`src/rtl/alu_sequencer.sv`:
```
// Fetch/decode/execute controller for the 8-bit accumulator ALU.
// Three cycles per instruction; keeps a carry flag for conditional jumps.
module alu_sequencer #(
  parameter int PC_WIDTH     = 8,
  parameter int RA_WIDTH     = 3,
  parameter int OPCODE_WIDTH = 4
) (
  input  logic                    clk,
  input  logic                    rst_n,
  input  logic                    start,
  input  logic [OPCODE_WIDTH+7:0] instr,
  input  logic                    alu_cy,
  output logic [PC_WIDTH-1:0]     pc,
  output logic                    alu_ce,
  output logic                    cy_ce,
  output logic [OPCODE_WIDTH-1:0] opcode,
  output logic [RA_WIDTH-1:0]     reg_addr,
  output logic                    busy,
  output logic                    halted
);

  localparam logic [OPCODE_WIDTH-1:0] OP_ADD = OPCODE_WIDTH'(4'h0);
  localparam logic [OPCODE_WIDTH-1:0] OP_SUB = OPCODE_WIDTH'(4'h1);
  localparam logic [OPCODE_WIDTH-1:0] OP_LD  = OPCODE_WIDTH'(4'h2);
  localparam logic [OPCODE_WIDTH-1:0] OP_AND = OPCODE_WIDTH'(4'h3);
  localparam logic [OPCODE_WIDTH-1:0] OP_OR  = OPCODE_WIDTH'(4'h4);
  localparam logic [OPCODE_WIDTH-1:0] OP_XOR = OPCODE_WIDTH'(4'h5);
  localparam logic [OPCODE_WIDTH-1:0] OP_NOT = OPCODE_WIDTH'(4'h6);
  localparam logic [OPCODE_WIDTH-1:0] OP_JMP = OPCODE_WIDTH'(4'h8);
  localparam logic [OPCODE_WIDTH-1:0] OP_JC  = OPCODE_WIDTH'(4'h9);
  localparam logic [OPCODE_WIDTH-1:0] OP_JNC = OPCODE_WIDTH'(4'hA);
  localparam logic [OPCODE_WIDTH-1:0] OP_HLT = OPCODE_WIDTH'(4'hF);

  typedef enum logic [2:0] {
    S_IDLE   = 3'd0,
    S_FETCH  = 3'd1,
    S_DECODE = 3'd2,
    S_EXEC   = 3'd3,
    S_HALT   = 3'd4
  } state_t;

  function automatic logic is_carry_op(input logic [OPCODE_WIDTH-1:0] op);
    return (op == OP_ADD) || (op == OP_SUB);
  endfunction

  function automatic logic is_alu_op(input logic [OPCODE_WIDTH-1:0] op);
    return is_carry_op(op) || (op == OP_LD) || (op == OP_AND) || (op == OP_OR) ||
           (op == OP_XOR) || (op == OP_NOT);
  endfunction

  state_t                  state_r, state_s;
  logic [PC_WIDTH-1:0]     pc_r, pc_s, pc_inc_s, target_s;
  logic [OPCODE_WIDTH+7:0] ir_r, ir_s;
  logic [OPCODE_WIDTH-1:0] ir_op_s;
  logic                    cflag_r, cflag_s;
  logic [OPCODE_WIDTH-1:0] opcode_r, opcode_s;
  logic [RA_WIDTH-1:0]     reg_addr_r, reg_addr_s;
  logic                    alu_ce_r, alu_ce_s;
  logic                    cy_ce_r, cy_ce_s;
  logic                    busy_r, busy_s;
  logic                    halted_r, halted_s;

  assign ir_op_s  = ir_r[OPCODE_WIDTH+7:8];
  assign target_s = ir_r[PC_WIDTH-1:0];
  assign pc_inc_s = pc_r + PC_WIDTH'(1);

  // Next-state, next-pc, carry flag and registered-output decode
  always_comb begin
    state_s    = state_r;
    pc_s       = pc_r;
    ir_s       = ir_r;
    cflag_s    = cflag_r;
    opcode_s   = opcode_r;
    reg_addr_s = reg_addr_r;
    case (state_r)
      S_IDLE, S_HALT: begin
        if (start) begin
          pc_s    = '0;
          cflag_s = 1'b0;
          state_s = S_FETCH;
        end else begin
          state_s = state_r;
        end
      end
      S_FETCH: state_s = S_DECODE;
      S_DECODE: begin
        ir_s       = instr;
        opcode_s   = instr[OPCODE_WIDTH+7:8];
        reg_addr_s = instr[RA_WIDTH-1:0];
        state_s    = S_EXEC;
      end
      S_EXEC: begin
        state_s = S_FETCH;
        // ALU has just produced cy on this cycle's negedge; logic ops leave no carry
        if (is_carry_op(ir_op_s)) begin
          cflag_s = alu_cy;
        end else if (is_alu_op(ir_op_s)) begin
          cflag_s = 1'b0;
        end else begin
          cflag_s = cflag_r;
        end
        case (ir_op_s)
          OP_JMP: pc_s = target_s;
          OP_JC:  pc_s = cflag_r ? target_s : pc_inc_s;
          OP_JNC: pc_s = cflag_r ? pc_inc_s : target_s;
          OP_HLT: begin
            pc_s    = pc_r;
            state_s = S_HALT;
          end
          default: pc_s = pc_inc_s;
        endcase
      end
      default: state_s = S_IDLE;
    endcase
    alu_ce_s = (state_s == S_EXEC) && is_alu_op(opcode_s);
    cy_ce_s  = (state_s == S_EXEC) && is_carry_op(opcode_s);
    busy_s   = (state_s == S_FETCH) || (state_s == S_DECODE) || (state_s == S_EXEC);
    halted_s = (state_s == S_HALT);
  end

  // State, program counter, instruction and flag registers
  always_ff @(posedge clk or negedge rst_n) begin
    if (!rst_n) begin
      state_r <= S_IDLE;
      pc_r    <= '0;
      ir_r    <= '0;
      cflag_r <= 1'b0;
    end else begin
      state_r <= state_s;
      pc_r    <= pc_s;
      ir_r    <= ir_s;
      cflag_r <= cflag_s;
    end
  end

  // Registered ALU controls and status outputs
  always_ff @(posedge clk or negedge rst_n) begin
    if (!rst_n) begin
      opcode_r   <= '0;
      reg_addr_r <= '0;
      alu_ce_r   <= 1'b0;
      cy_ce_r    <= 1'b0;
      busy_r     <= 1'b0;
      halted_r   <= 1'b0;
    end else begin
      opcode_r   <= opcode_s;
      reg_addr_r <= reg_addr_s;
      alu_ce_r   <= alu_ce_s;
      cy_ce_r    <= cy_ce_s;
      busy_r     <= busy_s;
      halted_r   <= halted_s;
    end
  end

  assign pc       = pc_r;
  assign alu_ce   = alu_ce_r;
  assign cy_ce    = cy_ce_r;
  assign opcode   = opcode_r;
  assign reg_addr = reg_addr_r;
  assign busy     = busy_r;
  assign halted   = halted_r;

endmodule

```
`config.mk`:
```
export PLATFORM = asap7
export DESIGN_NAME = alu_sequencer
export DESIGN_NICKNAME = d
export VERILOG_FILES = /design/src/rtl/alu_sequencer.sv
export SDC_FILE = /design/constraint.sdc
export NUM_CORES = 1
export LEC_CHECK = 0
export ABC_AREA = 1
export BUFFER_PORTS_ARGS = -buffer_cell BUFx4_ASAP7_75t_R
export CAP_MARGIN = 5
export CORE_UTILIZATION = 30
export CORNER = WC
export DETAILED_ROUTE_END_ITERATION = 8
export HOLD_SLACK_MARGIN = 12.0
export PLACE_DENSITY_LB_ADDON = 0.3
export SETUP_SLACK_MARGIN = 50.0
export SYNTH_ARGS = -nofsm -noshare
export SYNTH_HDL_FRONTEND = slang
export SYNTH_SLANG_ARGS = --single-unit
```
`constraint.sdc`:
```
# times in ps, capacitances in fF
create_clock -name clk -period 750 [get_ports clk]
set_input_delay 75 -clock clk [delete_from_list [all_inputs] [get_ports clk]]
set_output_delay 75 -clock clk [all_outputs]
set_load 1 [all_outputs]
```
`asap7_excerpts/config.mk`:
```
# Some lines of asap7/config.mk
# The design's config.mk overrides what is set with ?=.
export DONT_USE_CELLS          = *x1p*_ASAP7* *xp*_ASAP7*
export DONT_USE_CELLS          += SDF* ICG*
export PLACE_DENSITY ?= 0.60
export MIN_ROUTING_LAYER       ?= M2
export MIN_CLK_ROUTING_LAYER   ?= M4
export MAX_ROUTING_LAYER       ?= M7
```
`asap7_excerpts/tech.lef`:
```
# Some lines of asap7/lef/asap7_tech_1x_201209.lef
LAYER M2
  TYPE ROUTING ;
  DIRECTION HORIZONTAL ;
  WIDTH 0.018 ;
  PITCH 0.045 0.036 ;
END M2
LAYER M3
  TYPE ROUTING ;
  DIRECTION VERTICAL ;
  PITCH 0.036 ;
  WIDTH 0.018 ;
END M3
LAYER M4
  TYPE ROUTING ;
  DIRECTION HORIZONTAL ;
  PITCH 0.048 ;
  WIDTH 0.024 ;
END M4
LAYER M5
  TYPE ROUTING ;
  DIRECTION VERTICAL ;
  PITCH 0.048 ;
  WIDTH 0.024 ;
END M5
LAYER M6
  TYPE ROUTING ;
  DIRECTION HORIZONTAL ;
  PITCH 0.064 ;
  WIDTH 0.032 ;
END M6
LAYER M7
  TYPE ROUTING ;
  DIRECTION VERTICAL ;
  PITCH 0.064 ;
  WIDTH 0.032 ;
  TYPE ROUTING ;
  DIRECTION VERTICAL ;
END M7
# Some lines of asap7/lef/asap7sc7p5t_28_R_1x_220121a.lef
SITE asap7sc7p5t
  CLASS CORE ;
  SIZE 0.054 BY 0.270 ;
END asap7sc7p5t
```
`asap7_excerpts/setRC.tcl`:
```
# Some lines of asap7/setRC.tcl
# Resistance in kohm and capacitance in fF, per um of wire. Final timing uses extracted values instead.
set_layer_rc -layer M2 -resistance 4.62311E-02 -capacitance 1.84542E-01
set_layer_rc -layer M3 -resistance 3.63251E-02 -capacitance 1.53955E-01
set_layer_rc -layer M4 -resistance 2.03083E-02 -capacitance 1.89434E-01
set_layer_rc -layer M5 -resistance 1.93005E-02 -capacitance 1.71593E-01
set_layer_rc -layer M6 -resistance 1.18619E-02 -capacitance 1.76146E-01
set_layer_rc -layer M7 -resistance 1.25311E-02 -capacitance 1.47030E-01
set_wire_rc -signal -resistance 3.23151E-02 -capacitance 1.73323E-01
set_wire_rc -clock -resistance 5.13971E-02 -capacitance 1.44549E-01
```
`asap7_excerpts/cells.lib`:
```
/* Excerpt of the cell library that the flow read, with its values unchanged. It holds, for a
   selection of cell families, the type with the most instances after synthesis (run 1). It also
   covers part of the worst setup path after synthesis (run 1). Some of that path's arcs have their
   delay table, with only the index points near the path's slews and loads. Of an arc's conditions,
   only those that set its delay on the path are kept. Further tables are examples, with their first
   few index points only. Units and nominal conditions, the same in each file, are given once.
   Everything else is left out. */
/* asap7/lib/NLDM/asap7sc7p5t_INVBUF_RVT_SS_nldm_220122.lib.gz */
library (asap7sc7p5t_INVBUF_RVT_SS_nldm_211120) {
  delay_model : table_lookup;
  capacitive_load_unit (1,ff);
  leakage_power_unit : "1pW";
  time_unit : "1ps";
  voltage_unit : "1V";
  input_threshold_pct_fall : 50;
  input_threshold_pct_rise : 50;
  nom_temperature : 100;
  nom_voltage : 0.63;
  output_threshold_pct_fall : 50;
  output_threshold_pct_rise : 50;
  slew_lower_threshold_pct_fall : 10;
  slew_lower_threshold_pct_rise : 10;
  slew_upper_threshold_pct_fall : 90;
  slew_upper_threshold_pct_rise : 90;
  operating_conditions (PVT_0P63V_100C) {
    process : 1;
    temperature : 100;
    voltage : 0.63;
  }
  cell (INVx1_ASAP7_75t_R) {
    area : 0.04374;
    leakage_power () {
      value : 707.158;
    }
    pin (Y) {
      direction : output;
      function : "!A";
    }
    pin (A) {
      direction : input;
      capacitance : 0.578766;
      rise_capacitance : 0.578766;
      fall_capacitance : 0.578112;
    }
  }
}
/* asap7/lib/NLDM/asap7sc7p5t_OA_RVT_SS_nldm_211120.lib.gz */
library (asap7sc7p5t_OA_RVT_SS_nldm_211120) {
  lu_table_template (delay_template_7x7_x1) {
    variable_1 : input_net_transition;
    variable_2 : total_output_net_capacitance;
  }
  cell (OAI21x1_ASAP7_75t_R) {
    area : 0.11664;
    leakage_power () {
      value : 1909.21;
    }
    pin (Y) {
      direction : output;
      function : "(!A1 * !A2) + (!B)";
      timing () {
        related_pin : "B";
        timing_sense : negative_unate;
        timing_type : combinational;
        when : "(!A1 * A2)";
        cell_rise (delay_template_7x7_x1) {
          index_1 ("10, 20, 40, 80");
          index_2 ("0.72, 1.44");
          values ( \
            "10.0021, 12.4443", \
            "13.127, 16.0985", \
            "17.3281, 21.4782", \
            "22.5273, 28.4069" \
          );
        }
      }
    }
    pin (A1) {
      direction : input;
      capacitance : 1.02824;
      rise_capacitance : 1.02824;
      fall_capacitance : 1.01848;
    }
    pin (A2) {
      direction : input;
      capacitance : 0.874367;
      rise_capacitance : 0.874367;
      fall_capacitance : 0.872499;
    }
    pin (B) {
      direction : input;
      capacitance : 1.16756;
      rise_capacitance : 1.16664;
      fall_capacitance : 1.16756;
    }
  }
}
/* asap7/lib/NLDM/asap7sc7p5t_SEQ_RVT_SS_nldm_220123.lib */
library (asap7sc7p5t_SEQ_RVT_SS_nldm_220123) {
  lu_table_template (delay_template_7x7) {
    variable_1 : input_net_transition;
    variable_2 : total_output_net_capacitance;
  }
  power_lut_template (passive_power_template_7x1) {
    variable_1 : input_transition_time;
  }
  cell (DFFASRHQNx1_ASAP7_75t_R) {
    area : 0.37908;
    leakage_power () {
      value : 4004.39;
    }
    pin (QN) {
      direction : output;
      function : "IQN";
      timing () {
        related_pin : "CLK";
        timing_sense : non_unate;
        timing_type : rising_edge;
        cell_fall (delay_template_7x7) {
          index_1 ("5, 10");
          index_2 ("2.88, 5.76, 11.52");
          values ( \
            "103.894, 124.444, 157.11", \
            "105.75, 126.286, 158.988" \
          );
        }
      }
    }
    pin (CLK) {
      direction : input;
      capacitance : 0.433982;
      rise_capacitance : 0.433982;
      fall_capacitance : 0.433396;
      internal_power () {
        when : "(!D * !RESETN * !SETN * !QN)";
        rise_power (passive_power_template_7x1) {
          index_1 ("5, 10, 20");
          values ( \
            "0.212268, 0.210696, 0.208206" \
          );
        }
      }
    }
    pin (D) {
      direction : input;
      capacitance : 0.527811;
      rise_capacitance : 0.527811;
      fall_capacitance : 0.521693;
    }
    pin (RESETN) {
      direction : input;
      capacitance : 0.704025;
      rise_capacitance : 0.704025;
      fall_capacitance : 0.701066;
    }
    pin (SETN) {
      direction : input;
      capacitance : 1.02641;
      rise_capacitance : 1.02641;
      fall_capacitance : 1.0259;
    }
    ff (IQN,IQNN) {
      clear : "!SETN";
      clocked_on : "CLK";
      next_state : "!D";
      preset : "!RESETN";
    }
  }
}
/* asap7/lib/NLDM/asap7sc7p5t_SIMPLE_RVT_SS_nldm_211120.lib.gz */
library (asap7sc7p5t_SIMPLE_RVT_SS_nldm_211120) {
  lu_table_template (delay_template_7x7_x1) {
    variable_1 : input_net_transition;
    variable_2 : total_output_net_capacitance;
  }
  power_lut_template (power_template_7x7_x1) {
    variable_1 : input_transition_time;
    variable_2 : total_output_net_capacitance;
  }
  cell (NAND2x1_ASAP7_75t_R) {
    area : 0.08748;
    leakage_power () {
      value : 1019.9;
    }
    pin (Y) {
      direction : output;
      function : "(!A) + (!B)";
      timing () {
        related_pin : "B";
        timing_sense : negative_unate;
        timing_type : combinational;
        cell_fall (delay_template_7x7_x1) {
          index_1 ("20, 40, 80");
          index_2 ("0.72, 1.44");
          values ( \
            "13.6523, 17.3212", \
            "17.6222, 22.6604", \
            "22.5577, 29.4689" \
          );
        }
      }
    }
    pin (A) {
      direction : input;
      capacitance : 0.924899;
      rise_capacitance : 0.924899;
      fall_capacitance : 0.89242;
    }
    pin (B) {
      direction : input;
      capacitance : 0.924444;
      rise_capacitance : 0.924352;
      fall_capacitance : 0.924444;
    }
  }
  cell (NAND2x2_ASAP7_75t_R) {
    area : 0.1458;
    pin (Y) {
      direction : output;
      function : "(!A) + (!B)";
      timing () {
        related_pin : "B";
        timing_sense : negative_unate;
        timing_type : combinational;
        cell_fall (delay_template_7x7_x1) {
          index_1 ("20, 40");
          index_2 ("1.44, 2.88, 5.76");
          values ( \
            "13.8464, 17.4987, 23.9014", \
            "17.7914, 22.8616, 30.7435" \
          );
        }
      }
    }
    pin (A) {
      direction : input;
      capacitance : 1.79122;
      rise_capacitance : 1.79122;
      fall_capacitance : 1.73033;
    }
    pin (B) {
      direction : input;
      capacitance : 1.91095;
      rise_capacitance : 1.91095;
      fall_capacitance : 1.90864;
    }
  }
  cell (NOR2x1_ASAP7_75t_R) {
    area : 0.08748;
    leakage_power () {
      value : 1352.53;
    }
    pin (Y) {
      direction : output;
      function : "(!A * !B)";
      internal_power () {
        related_pin : "B";
        rise_power (power_template_7x7_x1) {
          index_1 ("5, 10, 20");
          index_2 ("0.72, 1.44");
          values ( \
            "0.179063, 0.181669", \
            "0.174262, 0.177388", \
            "0.170389, 0.172932" \
          );
        }
      }
    }
    pin (A) {
      direction : input;
      capacitance : 0.940205;
      rise_capacitance : 0.913092;
      fall_capacitance : 0.940205;
    }
    pin (B) {
      direction : input;
      capacitance : 0.955654;
      rise_capacitance : 0.955654;
      fall_capacitance : 0.953931;
    }
  }
  cell (NOR2x2_ASAP7_75t_R) {
    area : 0.1458;
    pin (Y) {
      direction : output;
      function : "(!A * !B)";
      timing () {
        related_pin : "B";
        timing_sense : negative_unate;
        timing_type : combinational;
        cell_rise (delay_template_7x7_x1) {
          index_1 ("20, 40, 80");
          index_2 ("1.44, 2.88, 5.76, 11.52");
          values ( \
            "16.6781, 21.4803, 30.8185, 49.2726", \
            "20.7427, 27.0768, 37.1449, 55.6709", \
            "25.6614, 34.1829, 47.7069, 68.4338" \
          );
        }
        cell_fall (delay_template_7x7_x1) {
          index_1 ("20, 40, 80");
          index_2 ("5.76, 11.52");
          values ( \
            "26.5561, 40.7421", \
            "34.0992, 48.1849", \
            "46.5631, 63.4651" \
          );
        }
      }
    }
    pin (A) {
      direction : input;
      capacitance : 1.81013;
      rise_capacitance : 1.75854;
      fall_capacitance : 1.81013;
    }
    pin (B) {
      direction : input;
      capacitance : 1.92722;
      rise_capacitance : 1.92722;
      fall_capacitance : 1.9247;
    }
  }
}
```
After elaboration in Yosys (flattened, before gate mapping)

Cells that the tools add are included.

Flip-flop bits (word level): 35
Input bits: 16
Output and inout bits: 19
Logic and storage cells: 74

$add $sub $neg: 1
Equal/unequal tests: 27
Multiplexer cells: 13
Reductions and logical operators: 23

Operator list:

| cell                | number |
|---|---|
| $pmux 8 s4          | 1 |
| $eq 4x3->1 const B  | 6 |
| $mux 8              | 3 |
| $eq 4x2->1 const B  | 4 |
| $eq 4x4->1 const B  | 4 |
| $pmux 8 s2          | 1 |
| $logic_or 1x1->1    | 14 |
| $eq 3x2->1 const B  | 4 |
| $pmux 3 s4          | 1 |
| $add 8x1->8 const B | 1 |
| $eq 4x1->1 const B  | 2 |
| $logic_not 4->1     | 2 |
| $eq 3x1->1 const B  | 2 |
| $eq 3x3->1 const B  | 2 |
| $mux 3              | 2 |
| $reduce_and 3->1    | 2 |
| $mux 4              | 1 |
| $ne 2x2->1 const B  | 2 |
| $logic_not 3->1     | 1 |
| $mux 1              | 3 |
| $ne 3x3->1 const B  | 1 |
| $logic_and 1x1->1   | 2 |
| $pmux 1 s2          | 1 |
| $reduce_bool 2->1   | 1 |
| $reduce_or 2->1     | 1 |

Logic depth before layout (Yosys ltp)

Gate-level depths: netlist (run 1).

Word-level depth: 10
Gate-level depth with buffers: 8

Least setup slack after synthesis (run 1)

OpenSTA, ideal clock, no wires.

Path kind: register to register
Start point: reg ir_r[9]
End point: reg pc_r[0] (netlist: pc[0])
Data arrival time: 311.4 ps
Required time: 711.6 ps
Slack: 400.2 ps
Cell stages (with the launch flop): 8
Path buffers: 0
Clock period less this slack: 349.8 ps
Cell sequence: DFFASRHQNx1 -> NOR2x2 -> NAND2x2 -> NOR2x2 -> NOR2x2 -> NOR2x2 -> NAND2x1 -> OAI21x1

Word-level cells in the longest chain between the ends: 3
Elaborated cells between the ends (all ways): 8

Ends and longest elaborated chain:

| what                                           | RTL line | RTL |
|---|---|---|
| start: declaration                             | 53       | `logic [OPCODE_WIDTH+7:0] ir_r, ir_s;` |
| start signal: assignment                       | 131      | `ir_r <= ir_s;` |
| $eq 4x4->1                                     | 102      | `case (ir_op_s)` |
| $pmux 8 s4 or $ne 2x2->1 (tied branches)       | n/a      |  |
| $pmux 8 s2 or $reduce_and 3->1 (tied branches) | n/a      |  |
| end signal: assignment                         | 130      | `pc_r <= pc_s;` |
| end: declaration                               | 52       | `logic [PC_WIDTH-1:0] pc_r, pc_s, pc_inc_s, target_s;` |

Several ways; a longest one is shown, not always the timed one.
A chain may end at the register's enable or synchronous reset.

Final worst setup path (run 1)

Start point: reg state_r[1]
End point: reg alu_ce_r (netlist: alu_ce)

Word-level cells in the longest chain between the ends: 10
Elaborated cells between the ends (all ways): 24

Ends and longest elaborated chain:

| what                                          | RTL line | RTL |
|---|---|---|
| start: declaration                            | 51       | `state_t state_r, state_s;` |
| start signal: assignment                      | 129      | `state_r <= state_s;` |
| $eq 3x2->1                                    | 75       | `case (state_r)` |
| $mux 4                                        | 75       |  |
| $eq 4x1->1 or $logic_not 4->1 (tied branches) | 43       | `return (op == OP_ADD) \|\| (op == OP_SUB);` |
| $logic_or 1x1->1                              | 43       |  |
| $logic_or 1x1->1 (4 in series)                | 47       | `return is_carry_op(op) \|\| (op == OP_LD) \|\| (op == OP_AND) \|\| (op == OP_OR) \|\|` |
| $logic_or 1x1->1                              | 48       | `(op == OP_XOR) \|\| (op == OP_NOT);` |
| $logic_and 1x1->1 (*)                         | 115      | `alu_ce_s = (state_s == S_EXEC) && is_alu_op(opcode_s);` |
| via alu_ce_s                                  | 58       | `logic alu_ce_r, alu_ce_s;` |
| end signal: assignment                        | 148      | `alu_ce_r <= alu_ce_s;` |
| end: declaration                              | 58       |  |

Mark *: on every way through the listed nets, which the timed path passes. The rest lies on a longest branch.

Use of the excerpt's cells after synthesis (run 1)

Instances and area:

| cell type                     | number | total area (µm²) |
|---|---|---|
| INVx1                         | 35     | 1.531 |
| DFFASRHQNx1                   | 31     | 11.751 |
| NOR2x1                        | 25     | 2.187 |
| NAND2x1                       | 17     | 1.487 |
| OAI21x1                       | 14     | 1.633 |
| NOR2x2                        | 4      | 0.583 |
| NAND2x2                       | 1      | 0.146 |
| types not in the excerpt (17) | 58     | 5.642 |
| total                         | 185    | 24.961 |

Worst setup path after synthesis (run 1), arc by arc

OpenSTA, ideal clock, no wires.

Path kind: register to register
Clock arrival at the launching flip-flop: 0.0 ps

Arc by arc:

| cell type   | arc     | transitions | slew at the input (ps) | fanout | load (fF) | arc delay (ps) |
|---|---|---|---|---|---|---|
| DFFASRHQNx1 | CLK->QN | rise->fall  | 0.0                    | 4      | 4.01      | 110.1 |
| NOR2x2      | B->Y    | fall->rise  | 70.6                   | 1      | 1.91      | 27.1 |
| NAND2x2     | B->Y    | rise->fall  | 35.8                   | 2      | 2.95      | 21.9 |
| NOR2x2      | B->Y    | fall->rise  | 24.5                   | 2      | 2.30      | 20.7 |
| NOR2x2      | B->Y    | rise->fall  | 30.4                   | 7      | 8.34      | 36.8 |
| NOR2x2      | B->Y    | fall->rise  | 57.9                   | 10     | 9.24      | 53.7 |
| NAND2x1     | B->Y    | rise->fall  | 78.8                   | 1      | 1.17      | 26.7 |
| OAI21x1     | B->Y    | fall->rise  | 30.8                   | 1      | 0.53      | 14.4 |

Data arrival time: 311.4 ps
Required time: 711.6 ps
Slack: 400.2 ps

==> results of run 1 <==
## flip-flops by register name (all words and copies together) (netlist names)
register  flops
ir_r         12
busy          1
pc            8
cflag_r       1
cy_ce         1
opcode        4
alu_ce        1
state_r       2
halted        1
## cell usage after synthesis
library cell             count  area (um2)
AND2x2_ASAP7_75t_R           4       0.350
AND3x1_ASAP7_75t_R           3       0.262
AND3x2_ASAP7_75t_R           1       0.102
AO21x1_ASAP7_75t_R          13        1.14
AO32x1_ASAP7_75t_R           1       0.117
AOI21x1_ASAP7_75t_R          7       0.816
BUFx2_ASAP7_75t_R            5       0.365
BUFx3_ASAP7_75t_R            1      0.0875
BUFx4f_ASAP7_75t_R           1       0.117
BUFx6f_ASAP7_75t_R           1       0.146
DFFASRHQNx1_ASAP7_75t_R     31        11.8
INVx1_ASAP7_75t_R           35        1.53
INVx2_ASAP7_75t_R            6       0.350
INVx4_ASAP7_75t_R            1      0.0875
NAND2x1_ASAP7_75t_R         17        1.49
NAND2x2_ASAP7_75t_R          1       0.146
NAND3x1_ASAP7_75t_R          2       0.321
NOR2x1_ASAP7_75t_R          25        2.19
NOR2x2_ASAP7_75t_R           4       0.583
OA21x2_ASAP7_75t_R           6       0.612
OAI21x1_ASAP7_75t_R         14        1.63
OR3x1_ASAP7_75t_R            1      0.0875
TIEHIx1_ASAP7_75t_R          1      0.0437
XOR2x2_ASAP7_75t_R           4       0.642
## worst max path at each step
stage / from / to / slack, ps / depth (start not counted)
6_report: state_r[1] / alu_ce / 314 / 6
5_1_grt: state_r[1] / alu_ce / 291 / 6
4_1_cts: state_r[1] / alu_ce / 317 / 6
3_5_place_dp: state_r[1] / alu_ce / 317 / 6
3_3_place_gp: state_r[1] / alu_ce / 328 / 6
2_1_floorplan: ir_r[9] / pc[0] / 400 / 7
## per-stage QoR
step / utilization / power, mW / worst slack (ps) / cells
3_5_place_dp: 0.383 / 0.204 / 317 / 307
2_1_floorplan: - / 0.181 / 400 / 215
3_3_place_gp: 0.383 / 0.204 / 328 / 307
6_report: 0.393 / 0.225 / 314 / 316
4_1_cts: 0.392 / 0.228 / 317 / 315
5_1_grt: 0.393 / 0.237 / 291 / 316
## area by class of cell
class                      instances  area [um2]
tap                               66        1.92
multi-input combinational        103        10.5
tie                               31        1.36
clock buffer                       8       0.714
timing repair buffer              35        3.54
sequential                        31        11.8
inverter                          42        1.97
fill                             406        49.1
## where the power goes
group / internal [mW] / switching (mW)
registers: 0.0622 / 0.0156
clock network: 0.0117 / 0.0122
logic: 0.0572 / 0.0660
total: 0.131 / 0.0938
## critical path, stage by stage, from the launching register on
cell and delay (ps):
DFFASRHQNx1_ASAP7_75t_R 116, INVx1_ASAP7_75t_R 22, AND3x2_ASAP7_75t_R 106, INVx1_ASAP7_75t_R 73
NOR2x1_ASAP7_75t_R 33, INVx1_ASAP7_75t_R 31, AOI21x1_ASAP7_75t_R 23
## cell families after synthesis
group,Yosys count,synth area share
and+or+nand+nor,58,0.221
DFF,31,0.471
xor gates and xnor gates,4,0.0257
buffers and inverters,50,0.107
other,1,0.00175
AOI/OAI and AO/OA,41,0.173
## per-layer routing
metal | GRT usage | share of wire
M4 | 0.0163 | 0.073
M2 | 0.105 | 0.41
M6 | 0 | 0
M3 | 0.0807 | 0.46
M5 | 0.0214 | 0.047
M7 | 0 | 0
==> results.py, run 1 <==
metrics = {
    "route": {
        "wl_per_cell_um": 1.34,
        "viasPerCell": 5.14,
        "num_vias": 1624,
        "m2_length_um": 175,
        "initialDrtViolationCount": 45,
        "m4_wirelength_um": 31,
        "drt_pass1_iterations": 2,
        "drt_drc_violations_left": 0,
        "route.m3.wl_um": 195,
        "postRouteWirelength_um": 422,
        "ant_nets": 0,
    },
    "worst_setup_path": {
        "timing_worst_setup_path_type": "register to register",
        "worst_ep_required_time_ps": 797,
        "r2r-start": "state_r[1]",
        "reg2reg_depth": 6,
        "worst-endpoint-arrival_ps": 483,
        "path_max_fanout": 24,
        "regToRegSetupSlack_ps": 314,
        "timing.rr.end": "alu_ce",
        "crit_path_end_kind": "register",
        "setup.worst_path.start_class": "register",
    },
    "timing": {
        "clock_skew_ps": 7.24,
        "setup-tns-final_ps": 0,
        "count_of_endpoints_failing_setup_in_the_final_report": 0,
        "report.final.slew_viol_count": 0,
        "hold_ws_ps": 36.4,
        "worst_slew_pin_slew_ps": 175,
        "slew-limit-headroom": 0.453,
        "fin_crit_ps": 436,
        "rsz0062_at_grt": "false",
        "report.final.hold_viol_count": 0,
        "fmax_ghz": 2.29,
        "share_of_the_clock_period_used_by_the_worst_path_after_layout": 0.581,
    },
    "synthesis": {
        "synth.yosys.seq_area_share": 0.471,
        "number_of_distinct_standard_cells_referenced_by_the_synthesized_netlist": 24,
        "synth-warning-count": 1,
        "mean_cell_area_of_the_mapped_netlist_um2": 0.135,
        "postSynthCellCount": 185,
        "synth.ff_latch_count": 31,
        "netlist_area_before_placement_um2": 25.0,
    },
    "floorplan": {
        "core_area_um2": 80.8,
        "die_area_um2": 124,
        "core.rowCount": 33,
        "ioPinCount": 35,
        "die_height_um": 11.1,
        "initial_core_util": 0.309,
        "die_width_um": 11.1,
    },
    "global_routing": {
        "maximum_number_of_pins_on_one_net_before_global_route_repair": 32,
        "grt_use_total": 0.0452,
        "via_count_of_the_first_global_routing_pass": 1563,
        "grt_pass1_wl_um": 709,
        "globalRoute.totalOverflow": 0,
    },
    "flow_run": {
        "maxCapViolations": 0,
    },
    "clock_tree": {
        "clock_latency_on_the_worst_skew_pair_ps": 73,
        "cts_resized": 0,
        "tritoncts_clock_tree": "done",
        "cts_root_buffer": "BUFx2_ASAP7_75t_R",
        "htree_levels": 2,
        "numCtsBuffers": 5,
        "postCtsHoldBufs": 0,
        "cts-root-to-sink-buffers": 2,
        "clkTransAtPathRegs_ps": 45,
        "numClockSinks": 31,
        "post-cts-setup-buffers": 0,
    },
    "final_layout": {
        "layout.cells.most_common": "INVx1_ASAP7_75t_R",
        "final_net_count": 265,
        "layout-drive-gt1-share": 0.280,
        "most-common-layout-cells": "35 x INVx1_ASAP7_75t_R, 34 x BUFx4_ASAP7_75t_R, 31 x DFFASRHQNx1_ASAP7_75t_R, 31 x TIEHIx1_ASAP7_75t_R, 25 x NOR2x1_ASAP7_75t_R",
        "area_delta_synth_final_pct": 27.2,
        "antenna_cells": 0,
        "stdcell_area_um2": 31.7,
    },
    "hold_path": {
        "timing.hold.worst.class": "primary input to async pin",
    },
    "status": {
        "status": "finished clean",
    },
    "placement": {
        "numPortBuffers": 34,
        "area_after_detailed_placement_um2": 31.0,
        "dp.final_hpwl_um": 335,
        "gp_congestion": 0.546,
    },
    "power_and_ir_drop": {
        "max-vdd-ir-drop_mv": 1.55,
        "powerDensity_nw_per_um2": 7100,
        "power.static_leakage_nw": 292,
    },
}
No activity file was read; power rests on OpenSTA's default activity.
==> run 2: changes to the inputs <==
--- a/config.mk
+++ b/config.mk
@@ -5,7 +5,7 @@
 export SDC_FILE = /design/constraint.sdc
 export NUM_CORES = 1
 export LEC_CHECK = 0
-export ABC_AREA = 1
+export ABC_AREA = 0
 export BUFFER_PORTS_ARGS = -buffer_cell BUFx4_ASAP7_75t_R
 export CAP_MARGIN = 5
 export CORE_UTILIZATION = 30
==> constraint.sdc (replaced) <==
# times in ps, capacitances in fF
create_clock -name clk -period 400 [get_ports clk]
set_input_delay 40 -clock clk [delete_from_list [all_inputs] [get_ports clk]]
set_output_delay 40 -clock clk [all_outputs]
set_load 1 [all_outputs]
==> run 2 against run 1 <==
  * Via count increased by 12%
  * Non-clock buffer count increased by 33
  * Combinational power increased by 83%
  * Synthesized area decreased by 6.8%
  * Sequential cell count unchanged
  * Wire length increased by 12%
  * Hold slack got worse by 18 ps
  * Final cell count increased by 3.2%
  * Clock-buffer cell count decreased by 1
  * Power increased by 80%
  * Clock power increased by 110%
  * Critical endpoint is now pc[2]
  * Largest power group unchanged
==> results.py, run 2 <==
metrics = {
    "worst_setup_path": {
        "setup.worst_path.start_class": "register",
        "timing_worst_setup_path_type": "register to register",
        "regToRegSetupSlack_ps": 23,
        "worst_stage_delay_on_the_critical_path_ps": 114,
        "reg2reg_depth": 5,
        "timing.critical_path.cells": "OR4x1 -> AND4x2 -> OA21x2 -> OA211x2 -> AO221x1",
        "timing.critical_path.buf_inv": 0,
        "crit_slowest_cell": "DFFASRHQNx1_ASAP7_75t_R",
        "path_max_fanout": 7,
        "crit_path_end_kind": "register",
        "worst_path_dominant_cell_family": "compound AO/OA/AOI/OAI gates",
        "worst_ep_required_time_ps": 470,
        "worst_setup_path_startpoint": "ir_r[9]",
        "r2r-start": "ir_r[9]",
        "worst-endpoint-arrival_ps": 447,
        "timing.rr.end": "pc[2]",
    },
    "route": {
        "initialDrtViolationCount": 39,
        "drt_pass1_iterations": 2,
        "drt_drc_violations_left": 0,
        "wl_per_cell_um": 1.45,
        "ant_nets": 0,
        "viasPerCell": 5.60,
        "postRouteWirelength_um": 473,
        "num_vias": 1826,
    },
    "timing": {
        "count_of_endpoints_failing_setup_in_the_final_report": 0,
        "report.final.hold_viol_count": 0,
        "share_of_the_clock_period_used_by_the_worst_path_after_layout": 0.943,
        "rsz0062_at_grt": "true",
        "fin_crit_ps": 377,
        "setup-tns-final_ps": 0,
        "clock_skew_ps": 7.43,
        "fmax_ghz": 2.65,
        "report.final.slew_viol_count": 0,
        "slew-limit-headroom": 0.370,
        "worst_slew_pin_slew_ps": 201,
    },
    "flow_run": {
        "maxCapViolations": 0,
    },
    "hold_path": {
        "terminating_pin_of_the_worst_hold_path": "halted",
        "min-delay-start": "start",
        "hold_depth": 3,
        "timing.hold.worst.class": "primary input to register",
    },
    "synthesis": {
        "synthMostInstantiatedCell": "DFFASRHQNx1_ASAP7_75t_R",
        "synth.yosys.seq_area_share": 0.505,
        "synth_top_cell_by_area": "DFFASRHQNx1_ASAP7_75t_R",
        "ys_top_cells_by_count": "31 x DFFASRHQNx1_ASAP7_75t_R, 28 x INVx1_ASAP7_75t_R, 18 x AO21x1_ASAP7_75t_R",
        "synth_top_cell_area_share": 0.505,
        "synth-warning-count": 1,
        "post_synth_main_area_contributors": "DFFASRHQNx1_ASAP7_75t_R 51%, AO21x1_ASAP7_75t_R 6.8%, INVx1_ASAP7_75t_R 5.3%",
        "number_of_distinct_standard_cells_referenced_by_the_synthesized_netlist": 26,
        "netlist_area_before_placement_um2": 23.3,
        "postSynthCellCount": 166,
        "mean_cell_area_of_the_mapped_netlist_um2": 0.140,
        "synthFlopType": "DFFASRHQNx1_ASAP7_75t_R",
        "synth.ff_latch_count": 31,
        "async_reset_ff_frac": 1.00,
    },
    "final_layout": {
        "antenna_cells": 0,
        "fin_util": 0.434,
        "layout-drive-gt1-share": 0.416,
        "registers.top_by_ff_count": "ir_r",
        "max_reg_flops": 12,
        "final.fill_count": 396,
        "area_delta_synth_final_pct": 41.2,
        "most-common-layout-cells": "34 x BUFx2_ASAP7_75t_R, 34 x BUFx4_ASAP7_75t_R, 31 x DFFASRHQNx1_ASAP7_75t_R, 31 x TIEHIx1_ASAP7_75t_R, 27 x INVx1_ASAP7_75t_R",
        "final_net_count": 277,
    },
    "floorplan": {
        "die_width_um": 10.8,
        "initial_core_util": 0.308,
        "core.rowCount": 32,
        "die_height_um": 10.8,
        "die_area_um2": 117,
        "core_area_um2": 75.6,
        "ioPinCount": 35,
    },
    "power_and_ir_drop": {
        "power.static_leakage_nw": 344,
        "max-vdd-ir-drop_mv": 3.68,
        "powerDensity_nw_per_um2": 12300,
    },
    "global_routing": {
        "globalRoute.totalOverflow": 0,
        "grt_use_total": 0.0535,
        "maximum_number_of_pins_on_one_net_before_global_route_repair": 32,
        "via_count_of_the_first_global_routing_pass": 1711,
        "grt_pass1_wl_um": 773,
    },
    "placement": {
        "dp.final_hpwl_um": 359,
        "numPortBuffers": 34,
        "gp_congestion": 0.584,
    },
    "clock_tree": {
        "cts_root_buffer": "BUFx2_ASAP7_75t_R",
        "cts-root-to-sink-buffers": 2,
        "clkTransAtPathRegs_ps": 49,
        "htree_levels": 2,
        "tritoncts_clock_tree": "done",
        "numCtsBuffers": 5,
        "numClockSinks": 31,
        "clock_latency_on_the_worst_skew_pair_ps": 76,
    },
    "status": {
        "status": "finished clean",
    },
}
[run 2: changes by cell type after synthesis, sizes merged, moves of 4 or more]
cell   previous run  this run
OR2               0         7
OAI21            14         3
AO21             13        18
NOR2             29         9
OR3               1        12
OA211             0         5
AND2              4         9
OR4               0         4
NAND2            18         1
INV              42        28
[run 2: cell families (layout without fill, tap and decap cells)]
kind of cell,after synthesis,after routing,share of synthesized area
AND/OR/NAND/NOR,50,50,0.194
AO/OA/AOI/OAI,44,45,0.204
flip-flops,31,31,0.505
other,1,31,0.00188
XOR/XNOR,1,1,0.00690
buffers and inverters,39,104,0.0878
[run 2: timing repair]
action / CTS / global route
pin swaps: 6 / 3
hold buffers: 12 / 0
setup buffers: 6 / 2
cloned: 1 / 0
resized for setup: 3 / 5
endpoints found under the setup margin: 8 / 12
endpoints found under the hold margin: 40 / 0
[run 2: how the worst max path moves through the flow]
stage	end	slack, ps	depth (start not counted)
floorplan	pc[7]	22	5
global placement	pc[5]	23	5
detailed placement	pc[5]	21	5
CTS	pc[2]	25	5
global route	pc[2]	20	5
finish	pc[2]	23	5
[run 2: area by class of cell]
type                    count  area (um2)  area share
clock buffers               7       0.744      0.0226
clock inverters             1      0.0729     0.00222
inverters                  28        1.24      0.0377
multi-input cells          96        9.78       0.298
flip-flops and latches     31        11.8       0.358
well taps                  64        1.87      0.0568
tie cells                  31        1.36      0.0413
repair buffers             68        6.02       0.183
[run 2: worst reg2reg max path: cells and delay by family (launching register included)]
| family | cells | stage delay (ps) |
|---|---|---|
| simple gates | 2 | 109 |
| compound gates | 3 | 148 |
| flops | 1 | 114 |
[run 2: through the flow]
stage	instances	area, um2	hold slack [ps]	total power, mW	setup slack (ps)
floorplan	196	24.8	11.8	0.288	22.0
global placement	297	30.2	68.3	0.339	22.5
detailed placement	297	30.2	68.5	0.340	21.1
CTS	324	32.6	15.6	0.402	25.1
global route	326	32.8	12.0	0.422	20.0
finish	326	32.8	18.1	0.404	22.9
[run 2: per-layer routing]
layer	routed length, um	global-route usage	share of wire
M2	193	0.121	0.41
M3	216	0.0980	0.46
M4	46	0.0278	0.097
M5	16	0.0167	0.034
M6	0	0	0
M7	0	0	0
[run 2: power by group]
group / leakage (nW) / switching, mW / internal (mW) / total (mW)
Combinational: 261 / 0.105 / 0.120 / 0.225
Sequential: 69.7 / 0.0164 / 0.112 / 0.129
Clock: 13.3 / 0.0250 / 0.0255 / 0.0506
